**config.mk**
```make
export PLATFORM = asap7
export DESIGN_NAME = req_ack_4ph_rx
export DESIGN_NICKNAME = d
export VERILOG_FILES = /design/src/rtl/req_ack_pkg.sv /design/src/rtl/cdc_sync_bit.sv /design/src/rtl/req_ack_4ph_rx.sv
export SDC_FILE = /design/constraint.sdc
export NUM_CORES = 1
export LEC_CHECK = 0
export BUFFER_PORTS_ARGS = -buffer_cell BUFx2_ASAP7_75t_R
export CAP_MARGIN = 25
export CORE_MARGIN = 0.75
export CORE_UTILIZATION = 47
export CORNER = TC
export CTS_CLUSTER_DIAMETER = 8
export CTS_CLUSTER_SIZE = 30
export DETAILED_ROUTE_END_ITERATION = 16
export HOLD_SLACK_MARGIN = 2.0
export PLACE_DENSITY = 0.69
export SYNTH_ARGS = -nofsm -noshare
export SYNTH_HDL_FRONTEND = slang
export SYNTH_SLANG_ARGS = --single-unit
```
**constraint.sdc**
```tcl
# times in ps, capacitances in fF
create_clock -name clk_rx -period 520 [get_ports clk_rx]
set_input_delay 52 -clock clk_rx [delete_from_list [all_inputs] [get_ports clk_rx]]
set_output_delay 52 -clock clk_rx [all_outputs]
set_load 3 [all_outputs]
```
**src/rtl/req_ack_pkg.sv**
```systemverilog
// Shared definitions for the 4-phase req/ack bundled-data CDC link (tx and rx sides).
package req_ack_pkg;

    localparam int SYNC_STAGES_DEF = 2;

    typedef enum logic {
        RX_IDLE,
        RX_ACKD
    } rx_state_e;

endpackage

```
**src/rtl/cdc_sync_bit.sv**
```systemverilog
// Multi-flop level synchronizer for a single control bit; STAGES clk edges of latency.
module cdc_sync_bit #(
    parameter int STAGES = 2
) (
    input  logic clk,
    input  logic rst,
    input  logic d,
    output logic q
);

    logic [STAGES-1:0] sync_q;

    always_ff @(posedge clk) begin
        if (rst) begin
            sync_q <= '0;
        end else begin
            sync_q <= {sync_q[STAGES-2:0], d};
        end
    end

    assign q = sync_q[STAGES-1];

endmodule

```
**src/rtl/req_ack_4ph_rx.sv**
```systemverilog
// Receive side of the 4-phase req/ack CDC link: captures din once per req phase into a small FIFO.
// req->ack = SYNC_STAGES+1 edges, capture->val one edge later; ack withheld while the FIFO is full.
module req_ack_4ph_rx
    import req_ack_pkg::*;
#(
    parameter int DW          = 8,
    parameter int DEPTH       = 2,
    parameter int SYNC_STAGES = SYNC_STAGES_DEF
) (
    input  logic          clk_rx,
    input  logic          rst,
    input  logic          req,
    input  logic [DW-1:0] din,
    output logic          ack,
    output logic          val,
    input  logic          rdy,
    output logic [DW-1:0] dout,
    output logic          full
);

    localparam int CW = $clog2(DEPTH + 1);
    localparam int PW = (DEPTH > 1) ? $clog2(DEPTH) : 1;
    localparam logic [CW-1:0] DEPTH_C  = CW'(DEPTH);
    localparam logic [PW-1:0] LAST_PTR = PW'(DEPTH - 1);

    logic            req_s;
    rx_state_e       state_q, state_d;
    logic            ack_q, ack_d;
    logic            cap_en;
    logic            wr_pend_q;
    logic [DW-1:0]   wr_dat_q;
    logic [DW-1:0]   mem [DEPTH];
    logic [PW-1:0]   wr_ptr_q, rd_ptr_q;
    logic [CW-1:0]   count_q, count_d;
    logic            val_q, full_q;
    logic            push, pop;

    function automatic logic [PW-1:0] ptr_inc(input logic [PW-1:0] p);
        return (p == LAST_PTR) ? '0 : p + PW'(1);
    endfunction

    cdc_sync_bit #(
        .STAGES (SYNC_STAGES)
    ) u_req_sync (
        .clk (clk_rx),
        .rst (rst),
        .d   (req),
        .q   (req_s)
    );

    // Capture is gated by the registered full flag only, so a pop on the
    // same edge does not make room for this edge's capture.
    always_comb begin
        state_d = state_q;
        ack_d   = ack_q;
        cap_en  = 1'b0;
        case (state_q)
            RX_IDLE: begin
                if (req_s && !full_q) begin
                    cap_en  = 1'b1;
                    ack_d   = 1'b1;
                    state_d = RX_ACKD;
                end
            end
            RX_ACKD: begin
                if (!req_s) begin
                    ack_d   = 1'b0;
                    state_d = RX_IDLE;
                end
            end
            default: begin
                ack_d   = 1'b0;
                state_d = RX_IDLE;
            end
        endcase
    end

    always_ff @(posedge clk_rx) begin
        if (rst) begin
            state_q   <= RX_IDLE;
            ack_q     <= 1'b0;
            wr_pend_q <= 1'b0;
        end else begin
            state_q   <= state_d;
            ack_q     <= ack_d;
            wr_pend_q <= cap_en;
        end
    end

    // din is only looked at on the capture edge, when req_s guarantees it is settled.
    always_ff @(posedge clk_rx) begin
        if (cap_en) begin
            wr_dat_q <= din;
        end
    end

    assign push = wr_pend_q;
    assign pop  = val_q && rdy;

    always_comb begin
        count_d = count_q;
        case ({push, pop})
            2'b10:   count_d = count_q + CW'(1);
            2'b01:   count_d = count_q - CW'(1);
            default: count_d = count_q;
        endcase
    end

    always_ff @(posedge clk_rx) begin
        if (rst) begin
            wr_ptr_q <= '0;
            rd_ptr_q <= '0;
            count_q  <= '0;
            val_q    <= 1'b0;
            full_q   <= 1'b0;
        end else begin
            if (push) begin
                wr_ptr_q <= ptr_inc(wr_ptr_q);
            end
            if (pop) begin
                rd_ptr_q <= ptr_inc(rd_ptr_q);
            end
            count_q <= count_d;
            val_q   <= (count_d != '0);
            full_q  <= (count_d == DEPTH_C);
        end
    end

    always_ff @(posedge clk_rx) begin
        if (push) begin
            mem[wr_ptr_q] <= wr_dat_q;
        end
    end

    assign ack  = ack_q;
    assign val  = val_q;
    assign full = full_q;
    assign dout = mem[rd_ptr_q];

endmodule

```
==> Word level (Yosys, flattened, before mapping) <==
Memories as Yosys holds them, arrays and structs flattened. A register that Yosys moved wholly into a read port is not among the register bits.
Index checks and enable logic that the tools add are counted.
{ "totals": {"elab_cells": 40, "register_bits": 19, "memories": 1, "mem_bits_ro": 0, "ramBits": 16, "in_bits": 12, "latchBits": 0} }
{ "memory_table": {"columns": ["memory", "words", "word_bits", "rd", "rd_ports_with_merged_regs", "write_ports", "line", "text"], "rows": [
  ["mem", 2, 8, 1, 1, 1, "req_ack_4ph_rx.sv:32", "logic [DW-1:0] mem [DEPTH];"]
]} }
{ "classes": {"div": 0, "multipliers": 0, "n_bitwise": 1, "n_reduce_logical": 5, "shift": 0, "n_eq_ne": 5, "n_lt_le_gt_ge": 0, "addsub": 4, "muxes": 14} }
{ "ops": {"columns": ["operator", "n"], "rows": [
  ["$mux W1", 11],
  ["$eq A2 B2 Y1 const B", 2],
  ["$ne A2 B2 Y1 const B", 2],
  ["$pmux W1 S2", 2],
  ["$pmux W2 S2", 1],
  ["$add A1 B1 Y1 const B", 2],
  ["$add A2 B1 Y2 const B", 1],
  ["$eq A2 B1 Y1 const B", 1],
  ["$logic_and A1 B1 Y1", 2],
  ["$reduce_and A2 Y1", 1],
  ["$reduce_bool A2 Y1", 1],
  ["$sub A2 B1 Y2 const B", 1],
  ["$logic_not A1 Y1", 1],
  ["$not A1 Y1", 1]
]} }

==> Logic depth before layout (Yosys ltp) <==
Gate-level depths: netlist of the first run.
{ "depth": {"word_depth": 4, "ltp_mapped": 6, "ltp_nobuf": 4} }

==> Cells and area by module <==
From an unflattened synthesis of the first run, not the netlist that was laid out.
{ "unflattened": {"cells_unflattened": 156, "hier_area_um2": 21.374} }
{ "by_module_without_submodules": {"columns": ["mod", "area_per_inst_um2", "cells_each", "n_inst"], "rows": [
  ["req_ack_4ph_rx", 20.456, 150, 1],
  ["cdc_sync_bit", 0.919, 6, 1]
]} }

==> Worst setup path after synthesis of the first run <==
Ideal clock, no wire load.
{ "synth_timing": {"path_type": "flip-flop to output port", "start": "register (tool-made name)", "end": "output port dout[3]", "arrival_time_ps": 152.5, "n_path_buf": 2, "setup_slack_ps": 315.5, "stages_incl_launch_ff": 5, "cell_sequence": "DFFHQNx1 > BUFx2 > BUFx2 > NAND2x1 > OA21x2"} }
{ "synth_rtl": {"columns": ["item", "line", "text"], "rows": [
  ["end, declared", "req_ack_4ph_rx.sv:17", "output logic [DW-1:0] dout,"]
]} }

==> results.yml, run 1 <==
drt:
  drc: 0
  wirelength_um: 297
  dr.pass1.iters: 2
  viasPerCell: 5.52
  first_iter_violations: 52
  vias: 1243
  wire_per_inst_um: 1.32
  antenna_left: 0
sta:
  finalCriticalPeriod_ps: 291
  clock_skew_ps: 3.73
  setup_viol: 0
  slew_violations: 0
  fmax_mhz: 3430
  finalCritPeriodShare: 0.560
  timing.setup.tns_ps: 0
  setup_slack_ps: 229
  rsz0062_at_grt: "no"
  max-slew-margin-rel: 0.556
  worst_pin_slew_ps: 142
  hold_viol_final: 0
  hold_ws_ps: 12.2
grt:
  grt_max_degree: 18
  overflow: 0
  grt_pass1_vias: 1244
  grt_pass1_wl_um: 523
  grt_usage: 0.0618
finish:
  final_area_um2: 24.2
  antenna_cells: 0
  fin_nets: 189
  fillers: 215
  final_common_cell: "DFFHQNx1"
  final-seq-area_um2: 10.5
  multiInputGateArea_um2: 9.33
  drive_gt1_frac: 0.362
  area_growth_pct: 13.7
  most-common-layout-cells: "DFFHQNx1 (36), BUFx2 (27), INVx1 (17), NAND2x1 (17), OA21x2 (17)"
die:
  dieWidth_um: 8.23
  coreArea_um2: 43.4
  die_y_um: 8.23
  die_area_um2: 67.8
  io_pins: 23
  rows: 24
  initial_core_util: 0.491
pwr:
  peakVddDrop_mv: 1.59
  powerDensity_mw_per_mm2: 8600
  power_leakage_nw: 20.2
  p_total_uw: 209
placement:
  place_area_um2: 23.6
  post-dp-hpwl_um: 234
  gp_congestion: 0.493
  preCtsSetupSlack_ps: 280
  port_buffers: 22
setup_path:
  crit_chain: "NAND2x1, OA21x2, BUFx2"
  worstSetupStartpointType: "flop"
  critPathKind: "flop to output pin"
  crit_family: "flip-flops"
  reg2reg_from: "wr_ptr_q"
  worstPathRequired_ps: 468
  path_max_fanout: 16
  slowest_stage: "DFFHQNx1"
  cp-end-kind: "output pin"
  crit_arrival_ps: 239
  cpPeakStageDelay_ps: 107
  worst-path-buf-inv: 1
job:
  drv_cap: 0
clocking:
  clkTransAtPathRegs_ps: 30
  cts.sinks: 36
  clk_latency_ps: 51
  cts_buffers: 5
  clock_path_buffers: 2
  cts_tree: "built"
  post_cts.repair.setup_buffers: 0
  cts_root_buf: "BUFx2"
  ctsHoldBuffers: 0
  htree_levels: 2
  cts_resized: 0
min_path:
  hp-start: "rst"
  worstHoldPathType: "input pin to flop"
logic_synthesis:
  yosysSeqAreaShare: 0.492
  syn_area_per_cell_um2: 0.138
  syn-instance-count: 155
  synthDistinctLibCells: 21
  ys_seq_elements: 36
  synth_area_um2: 21.3
  synth_nets: 167
  yosysWarningCount: 1
outcome:
  status: "completed"
==> routing by layer <==
layer	track usage	share of wire	routed length [um]
M2	0.132	0.42	124
M3	0.111	0.46	137
M4	0.0289	0.071	21
M5	0.0324	0.044	13
M6	0	0	0
M7	0	0	0
==> flip-flops by register name, indices dropped and copies added (netlist names), named ones only <==
| name | count |
|---|---|
| wr_dat_q | 8 |
| count_q | 2 |
| rd_ptr_q | 1 |
| u_req_sync.sync_q | 2 |
| wr_ptr_q | 1 |
| push | 1 |
| mem | 16 |
| ack | 1 |
| val | 1 |
| state_q | 1 |
| full | 1 |
==> cells in the mapped netlist <==
master    instances  area [um^2]
AND2x2            8        0.700
AND3x1           10        0.875
AND4x2            1        0.117
AO21x1            9        0.787
AO22x1            1        0.131
AOI211x1          1        0.175
AOI21x1           9         1.05
BUFx2             3        0.219
BUFx3             2        0.175
BUFx6f            2        0.292
DFFHQNx1         36         10.5
INVx1            17        0.744
INVx2             1       0.0583
NAND2x1          17         1.49
NOR2x1           10        0.875
OA211x2           4        0.467
OA21x2           17         1.74
OAI21x1           1        0.117
OR3x1             2        0.175
XNOR2x2           1        0.160
XOR2x2            3        0.481
==> cells by family after synthesis <==
kind of cell | count (synthesis) | share of synthesized area
buffers and inverters | 25 | 0.0698
xor gates and xnor gates | 4 | 0.0301
AOI/OAI and AO/OA | 42 | 0.209
DFF | 36 | 0.492
and+or+nand+nor | 48 | 0.198
==> worst paths after layout <==
| path | to | slack [ps] | depth (start not counted) |
|---|---|---|---|
| worst max-delay path | dout[3] | 229 | 3 |
| worst min-delay path | count_q[1] | 12 | 2 |
| worst max register to register | mem[1][5] | 282 | 3 |
| worst min register to register | u_req_sync.sync_q[1] | 49 | 1 |
==> cell type report <==
class,count,area share
clock buffer,7,0.0247
inverter,18,0.0331
multi-input combinational,94,0.385
sequential,36,0.433
tap,48,0.0578
timing repair buffer,22,0.0662
==> stage by stage <==
stage	std cells	util
after floorplan	155	-
after detailed placement	218	0.545
after CTS	225	0.558
after global routing	225	0.558
after global placement	218	0.545
final	225	0.558
==> power breakdown <==
part	internal [mW]	switching, mW
clock network	0.0168	0.0245
registers	0.104	0.0127
logic	0.0286	0.0218
total	0.149	0.0590
No activity file was read; power rests on OpenSTA's default activity.
==> run 2, diff against run 1 <==
ABC_AREA = 1   (was unset)
clock period = 300 ps   (was 520 ps; I/O delays follow)
==> run 2 against run 1 <==
Clock skew rose by 0.30 ps. Critical path depth unchanged. Cell area grew 2.3%. Hold slack lost 0.99 ps. Flip-flop and latch count is the same.
==> results.yml, run 2 <==
outcome:
  status: "completed"
setup_path:
  path_max_fanout: 16
  worst-path-buf-inv: 1
  crit_arrival_ps: 242
  reg2reg_from: "wr_ptr_q"
  worstPathRequired_ps: 270
  cp-end-kind: "output pin"
  crit_family: "flip-flops"
  slowest_stage: "DFFHQNx1"
  crit_chain: "NAND2x1, OA21x2, BUFx2"
  critPathKind: "flop to output pin"
  worstSetupStartpointType: "flop"
  cpPeakStageDelay_ps: 108
drt:
  wl_m4_um: 24
  vias: 1257
  wl_m2_um: 127
  wire_per_inst_um: 1.27
  first_iter_violations: 16
  wirelength_um: 299
  route.m3.wl_um: 140
  antenna_left: 0
  viasPerCell: 5.33
  drc: 0
  dr.pass1.iters: 2
clocking:
  cts_buffers: 5
  cts.sinks: 36
  cts_root_buf: "BUFx2"
  clk_latency_ps: 51
  post_cts.repair.setup_buffers: 0
  htree_levels: 2
  clock_path_buffers: 2
  cts_tree: "built"
  clkTransAtPathRegs_ps: 31
logic_synthesis:
  async_flop_share: 0
  yosysMostFrequentCell: "DFFHQNx1"
  synth_comb_area_leader: "compound AO/OA/AOI/OAI gates"
  yosys.area_share.simple: 0.203
  synth_top_area_share: 0.495
  synth_area_um2: 21.2
  synth_commonest_cells: "DFFHQNx1 (36), AO21x1 (23), NOR2x1 (21)"
  yosysTopAreaCell: "DFFHQNx1"
  syn-instance-count: 155
  synth_xor_xnor_area_share: 0.00757
  ys_seq_elements: 36
  synthDistinctLibCells: 22
  synth_fa_ha_area_frac: 0
  yosysSeqAreaShare: 0.495
  yosysWarningCount: 1
  ys.flop_type: "DFFHQNx1"
  synth_compound_area_frac: 0.214
  syn_area_per_cell_um2: 0.137
  yosys-top-cells-area: "DFFHQNx1 (50%), AO21x1 (9.5%), NOR2x1 (8.7%), NAND2x1 (5.8%), OAI21x1 (5.5%)"
  synth_nets: 167
finish:
  antenna_cells: 0
  largest_reg_flops: 16
  top_register: "mem"
  reg_top3: "mem x16, wr_dat_q x8"
  fin_nets: 200
  area_growth_pct: 16.9
  most-common-layout-cells: "BUFx2 (38), DFFHQNx1 (36), AO21x1 (23)"
  drive_gt1_frac: 0.340
  final_common_cell: "BUFx2"
pwr:
  power.net_switching_uw: 140
  peakVddDrop_mv: 2.79
  clockPowerShare: 0.168
  powerDensity_mw_per_mm2: 17500
  p_total_uw: 434
  switching_share: 0.322
  power_leakage_nw: 20.0
  intPower_uw: 294
  pwr-share-comb: 0.317
  seqPwrFrac: 0.515
min_path:
  worstHoldPathType: "input pin to flop"
  hp-start: "req"
grt:
  grt_pass1_vias: 1333
  grt_max_degree: 19
  grt_pass1_wl_um: 528
  grt_usage: 0.0622
  overflow: 0
placement:
  post-dp-hpwl_um: 226
  port_buffers: 22
  gp_congestion: 0.507
job:
  drv_cap: 0
sta:
  rsz0062_at_grt: "no"
  hold_viol_final: 0
  worst_pin_slew_ps: 144
  finalCritPeriodShare: 0.907
  setup_viol: 0
  fmax_mhz: 3680
  finalCriticalPeriod_ps: 272
  clock_skew_ps: 4.03
  max-slew-margin-rel: 0.549
  timing.setup.tns_ps: 0
  slew_violations: 0
die:
  rows: 24
  coreArea_um2: 43.4
  dieWidth_um: 8.22
  die_area_um2: 67.5
  die_y_um: 8.22
  initial_core_util: 0.489
  io_pins: 23
## run 2: cell count changes after synthesis, moves of 6 or more
cell     delta
AND3x1      -6
AO21x1     +14
AOI21x1     -8
NOR2x1     +11
OA21x2      -7
OAI21x1     +9
## run 2: logic make-up (layout without fill, tap and decap cells)
family	Yosys count	count (layout)
AND/OR/NAND/NOR	47	47
XOR/XNOR	1	1
AO/OA/AOI/OAI	46	46
buffers and inverters	25	58
flip-flops	36	36
## run 2: area by class of cell
class	instances	area, um^2
clock buffer	7	0.598
tap	48	1.40
timing repair buffer	33	2.41
fill	243	18.6
multi-input combinational	94	9.00
inverter	18	0.889
sequential	36	10.5
## run 2: worst min-delay path: stages
cell and delay (ps):
BUFx2 15, BUFx2 17, AND2x2 19
## run 2: power groups by stage
stage / Clock, mW / Combinational (mW) / Sequential, mW
5_1_grt: 0.0781 / 0.145 / 0.226
4_1_cts: 0.0742 / 0.139 / 0.224
3_5_place_dp: 0 / 0.136 / 0.231
3_3_place_gp: 0 / 0.134 / 0.230
6_report: 0.0729 / 0.138 / 0.224
2_1_floorplan: 0 / 0.115 / 0.222
## run 2: metal layers
metal / track usage / vias up / share of wire
M1: - / 557 / -
M5: 0.0194 / 0 / 0.023
M4: 0.0375 / 14 / 0.080
M3: 0.117 / 39 / 0.47
M6: 0 / 0 / 0
M2: 0.131 / 647 / 0.42
M7: 0 / - / 0
## run 2: metrics by stage
step | area [um^2] | worst slack [ps] | util | instances | hold WS (ps)
final | 24.8 | 28.0 | 0.571 | 236 | 11.2
after global routing | 24.8 | 15.2 | 0.571 | 236 | 7.84
after CTS | 24.8 | 26.8 | 0.571 | 236 | 9.73
after detailed placement | 23.4 | 88.8 | 0.539 | 218 | 45.8
after global placement | 23.4 | 93.3 | 0.539 | 218 | 45.6
after floorplan | 21.2 | 117 | - | 155 | 25.5
## run 2: path summary, 6_finish.rpt
check	to	slack [ps]	cells after the start
hold reg to reg	u_req_sync.sync_q[1]	51	1
hold / removal	u_req_sync.sync_q[0]	11	3
setup / recovery	dout[6]	28	3
setup reg to reg	mem[1][7]	90	3
## run 2: timing repair
item	CTS	global route
hold buffers	11	0
resized for setup	0	0
endpoints found under the hold margin	10	0
endpoints found under the setup margin	0	0
==> run 3, diff against run 2 <==
BUFFER_PORTS_ARGS = unset   (was -buffer_cell BUFx2_ASAP7_75t_R)
CAP_MARGIN = unset   (was 25)
DONT_BUFFER_PORTS = 1   (was unset)
PLACE_DENSITY = unset   (was 0.69)
==> run 3 against run 2 <==
Non-clock buffer count fell by 11. Sequential power barely moved. Maximum frequency rose by 8.9%. Worst setup slack improved by 22 ps. Register-to-register slack got worse by 18 ps. Clock power rose by 1%. Hold slack got worse by 3.7 ps. Highest routed layer unchanged.
==> results.yml, run 3 (same netlist as run 2, synthesis figures left out) <==
setup_path:
  worstSetupStartpointType: "flop"
  reg2reg_from: "u_req_sync.sync_q[1]"
  worst-path-buf-inv: 0
  crit_family: "flip-flops"
  path_max_fanout: 16
  critPathKind: "flop to output pin"
  crit_arrival_ps: 220
  crit_chain: "NAND2x1, OA21x2"
  cpPeakStageDelay_ps: 107
  cp-end-kind: "output pin"
  worstPathRequired_ps: 270
  slowest_stage: "DFFHQNx1"
die:
  io_pins: 23
  dieWidth_um: 8.22
  initial_core_util: 0.489
  rows: 24
  die_y_um: 8.22
  die_area_um2: 67.5
  coreArea_um2: 43.4
sta:
  slew_violations: 0
  setup_viol: 0
  finalCriticalPeriod_ps: 250
  max-slew-margin-rel: 0.555
  worst_pin_slew_ps: 142
  hold_ws_ps: 7.53
  clock_skew_ps: 4.37
  rsz0062_at_grt: "no"
  finalCritPeriodShare: 0.832
  hold_viol_final: 0
  timing.setup.tns_ps: 0
  fmax_mhz: 4000
grt:
  grt_max_degree: 19
  grt_usage: 0.0600
  grt_pass1_vias: 1273
  overflow: 0
  grt_pass1_wl_um: 510
finish:
  drive_gt1_frac: 0.303
  final_common_cell: "DFFHQNx1"
  finalNonFillerCells: 226
  area_growth_pct: 13.3
  utilization: 0.553
  largest_reg_flops: 16
  most-common-layout-cells: "DFFHQNx1 (36), BUFx2 (29), AO21x1 (23)"
  fin_nets: 189
  antenna_cells: 0
  top_register: "mem"
  reg_top3: "mem x16, wr_dat_q x8"
clocking:
  cts_buffers: 5
  htree_levels: 2
  cts_root_buf: "BUFx2"
  cts_resized: 0
  clkTransAtPathRegs_ps: 31
  ctsHoldBuffers: 22
  cts_tree: "built"
  clk_latency_ps: 51
  cts.sinks: 36
  clock_path_buffers: 2
  post_cts.repair.setup_buffers: 0
drt:
  wirelength_um: 282
  vias: 1207
  dr.pass1.iters: 4
  wire_per_inst_um: 1.25
  viasPerCell: 5.34
  antenna_left: 0
  first_iter_violations: 22
  drc: 0
pwr:
  peakVddDrop_mv: 2.84
  power_leakage_nw: 19.2
  powerDensity_mw_per_mm2: 17600
  p_total_uw: 422
job:
  drv_cap: 0
outcome:
  status: "completed"
placement:
  post-dp-hpwl_um: 207
  gp_congestion: 0.507
  place_inst: 196
  port_buffers: 0
min_path:
  hp-start: "rdy"
  worstHoldPathType: "input pin to flop"
-- run 3: cell count changes in the layout (fill, tap and decap cells not counted), sizes merged --
cell,previous run,this run
BUF,40,30
-- run 3: path summary, 6_finish.rpt --
check,to,slack [ps],cells past startpoint
worst max-delay path,dout[4],50,2
worst min-delay path,flop,8,3
worst max register to register,wr_dat_q[0],72,5
worst min register to register,mem[0][0],55,1
-- run 3: cell type report --
| class | instances | area, um^2 |
|---|---|---|
| clock buffers | 8 | 0.627 |
| flip-flops and latches | 36 | 10.5 |
| well taps | 48 | 1.40 |
| inverters | 18 | 0.889 |
| multi-input cells | 94 | 9.00 |
| fillers | 239 | 19.4 |
| repair buffers | 22 | 1.60 |
-- run 3: metrics by stage --
| stage | area [um^2] | setup WS (ps) |
|---|---|---|
| floorplan | 21.2 | 117 |
| CTS | 24.0 | 47.9 |
| global placement | 21.8 | 93.4 |
| global route | 24.0 | 36.6 |
| detailed placement | 21.8 | 90.5 |
| finish | 24.0 | 50.3 |
-- run 3: metal layers --
metal	wire length, um	global-route usage	vias up
M7	0	0	-
M1	-	-	536
M4	22	0.0332	15
M5	8	0.0220	0
M3	120	0.102	47
M2	131	0.138	609
M6	0	0	0
-- run 3: tightest hold or removal path: stages --
cell    delay [ps]
INVx2            4
OR3x1           27
AND3x1          16
-- run 3: power by group --
group	internal [mW]	leakage (nW)	switching, mW	total, mW
Sequential	0.193	8.11	0.0310	0.224
Clock	0.0295	0.614	0.0442	0.0737
Combinational	0.0625	10.4	0.0620	0.125
Total	0.285	19.2	0.137	0.422
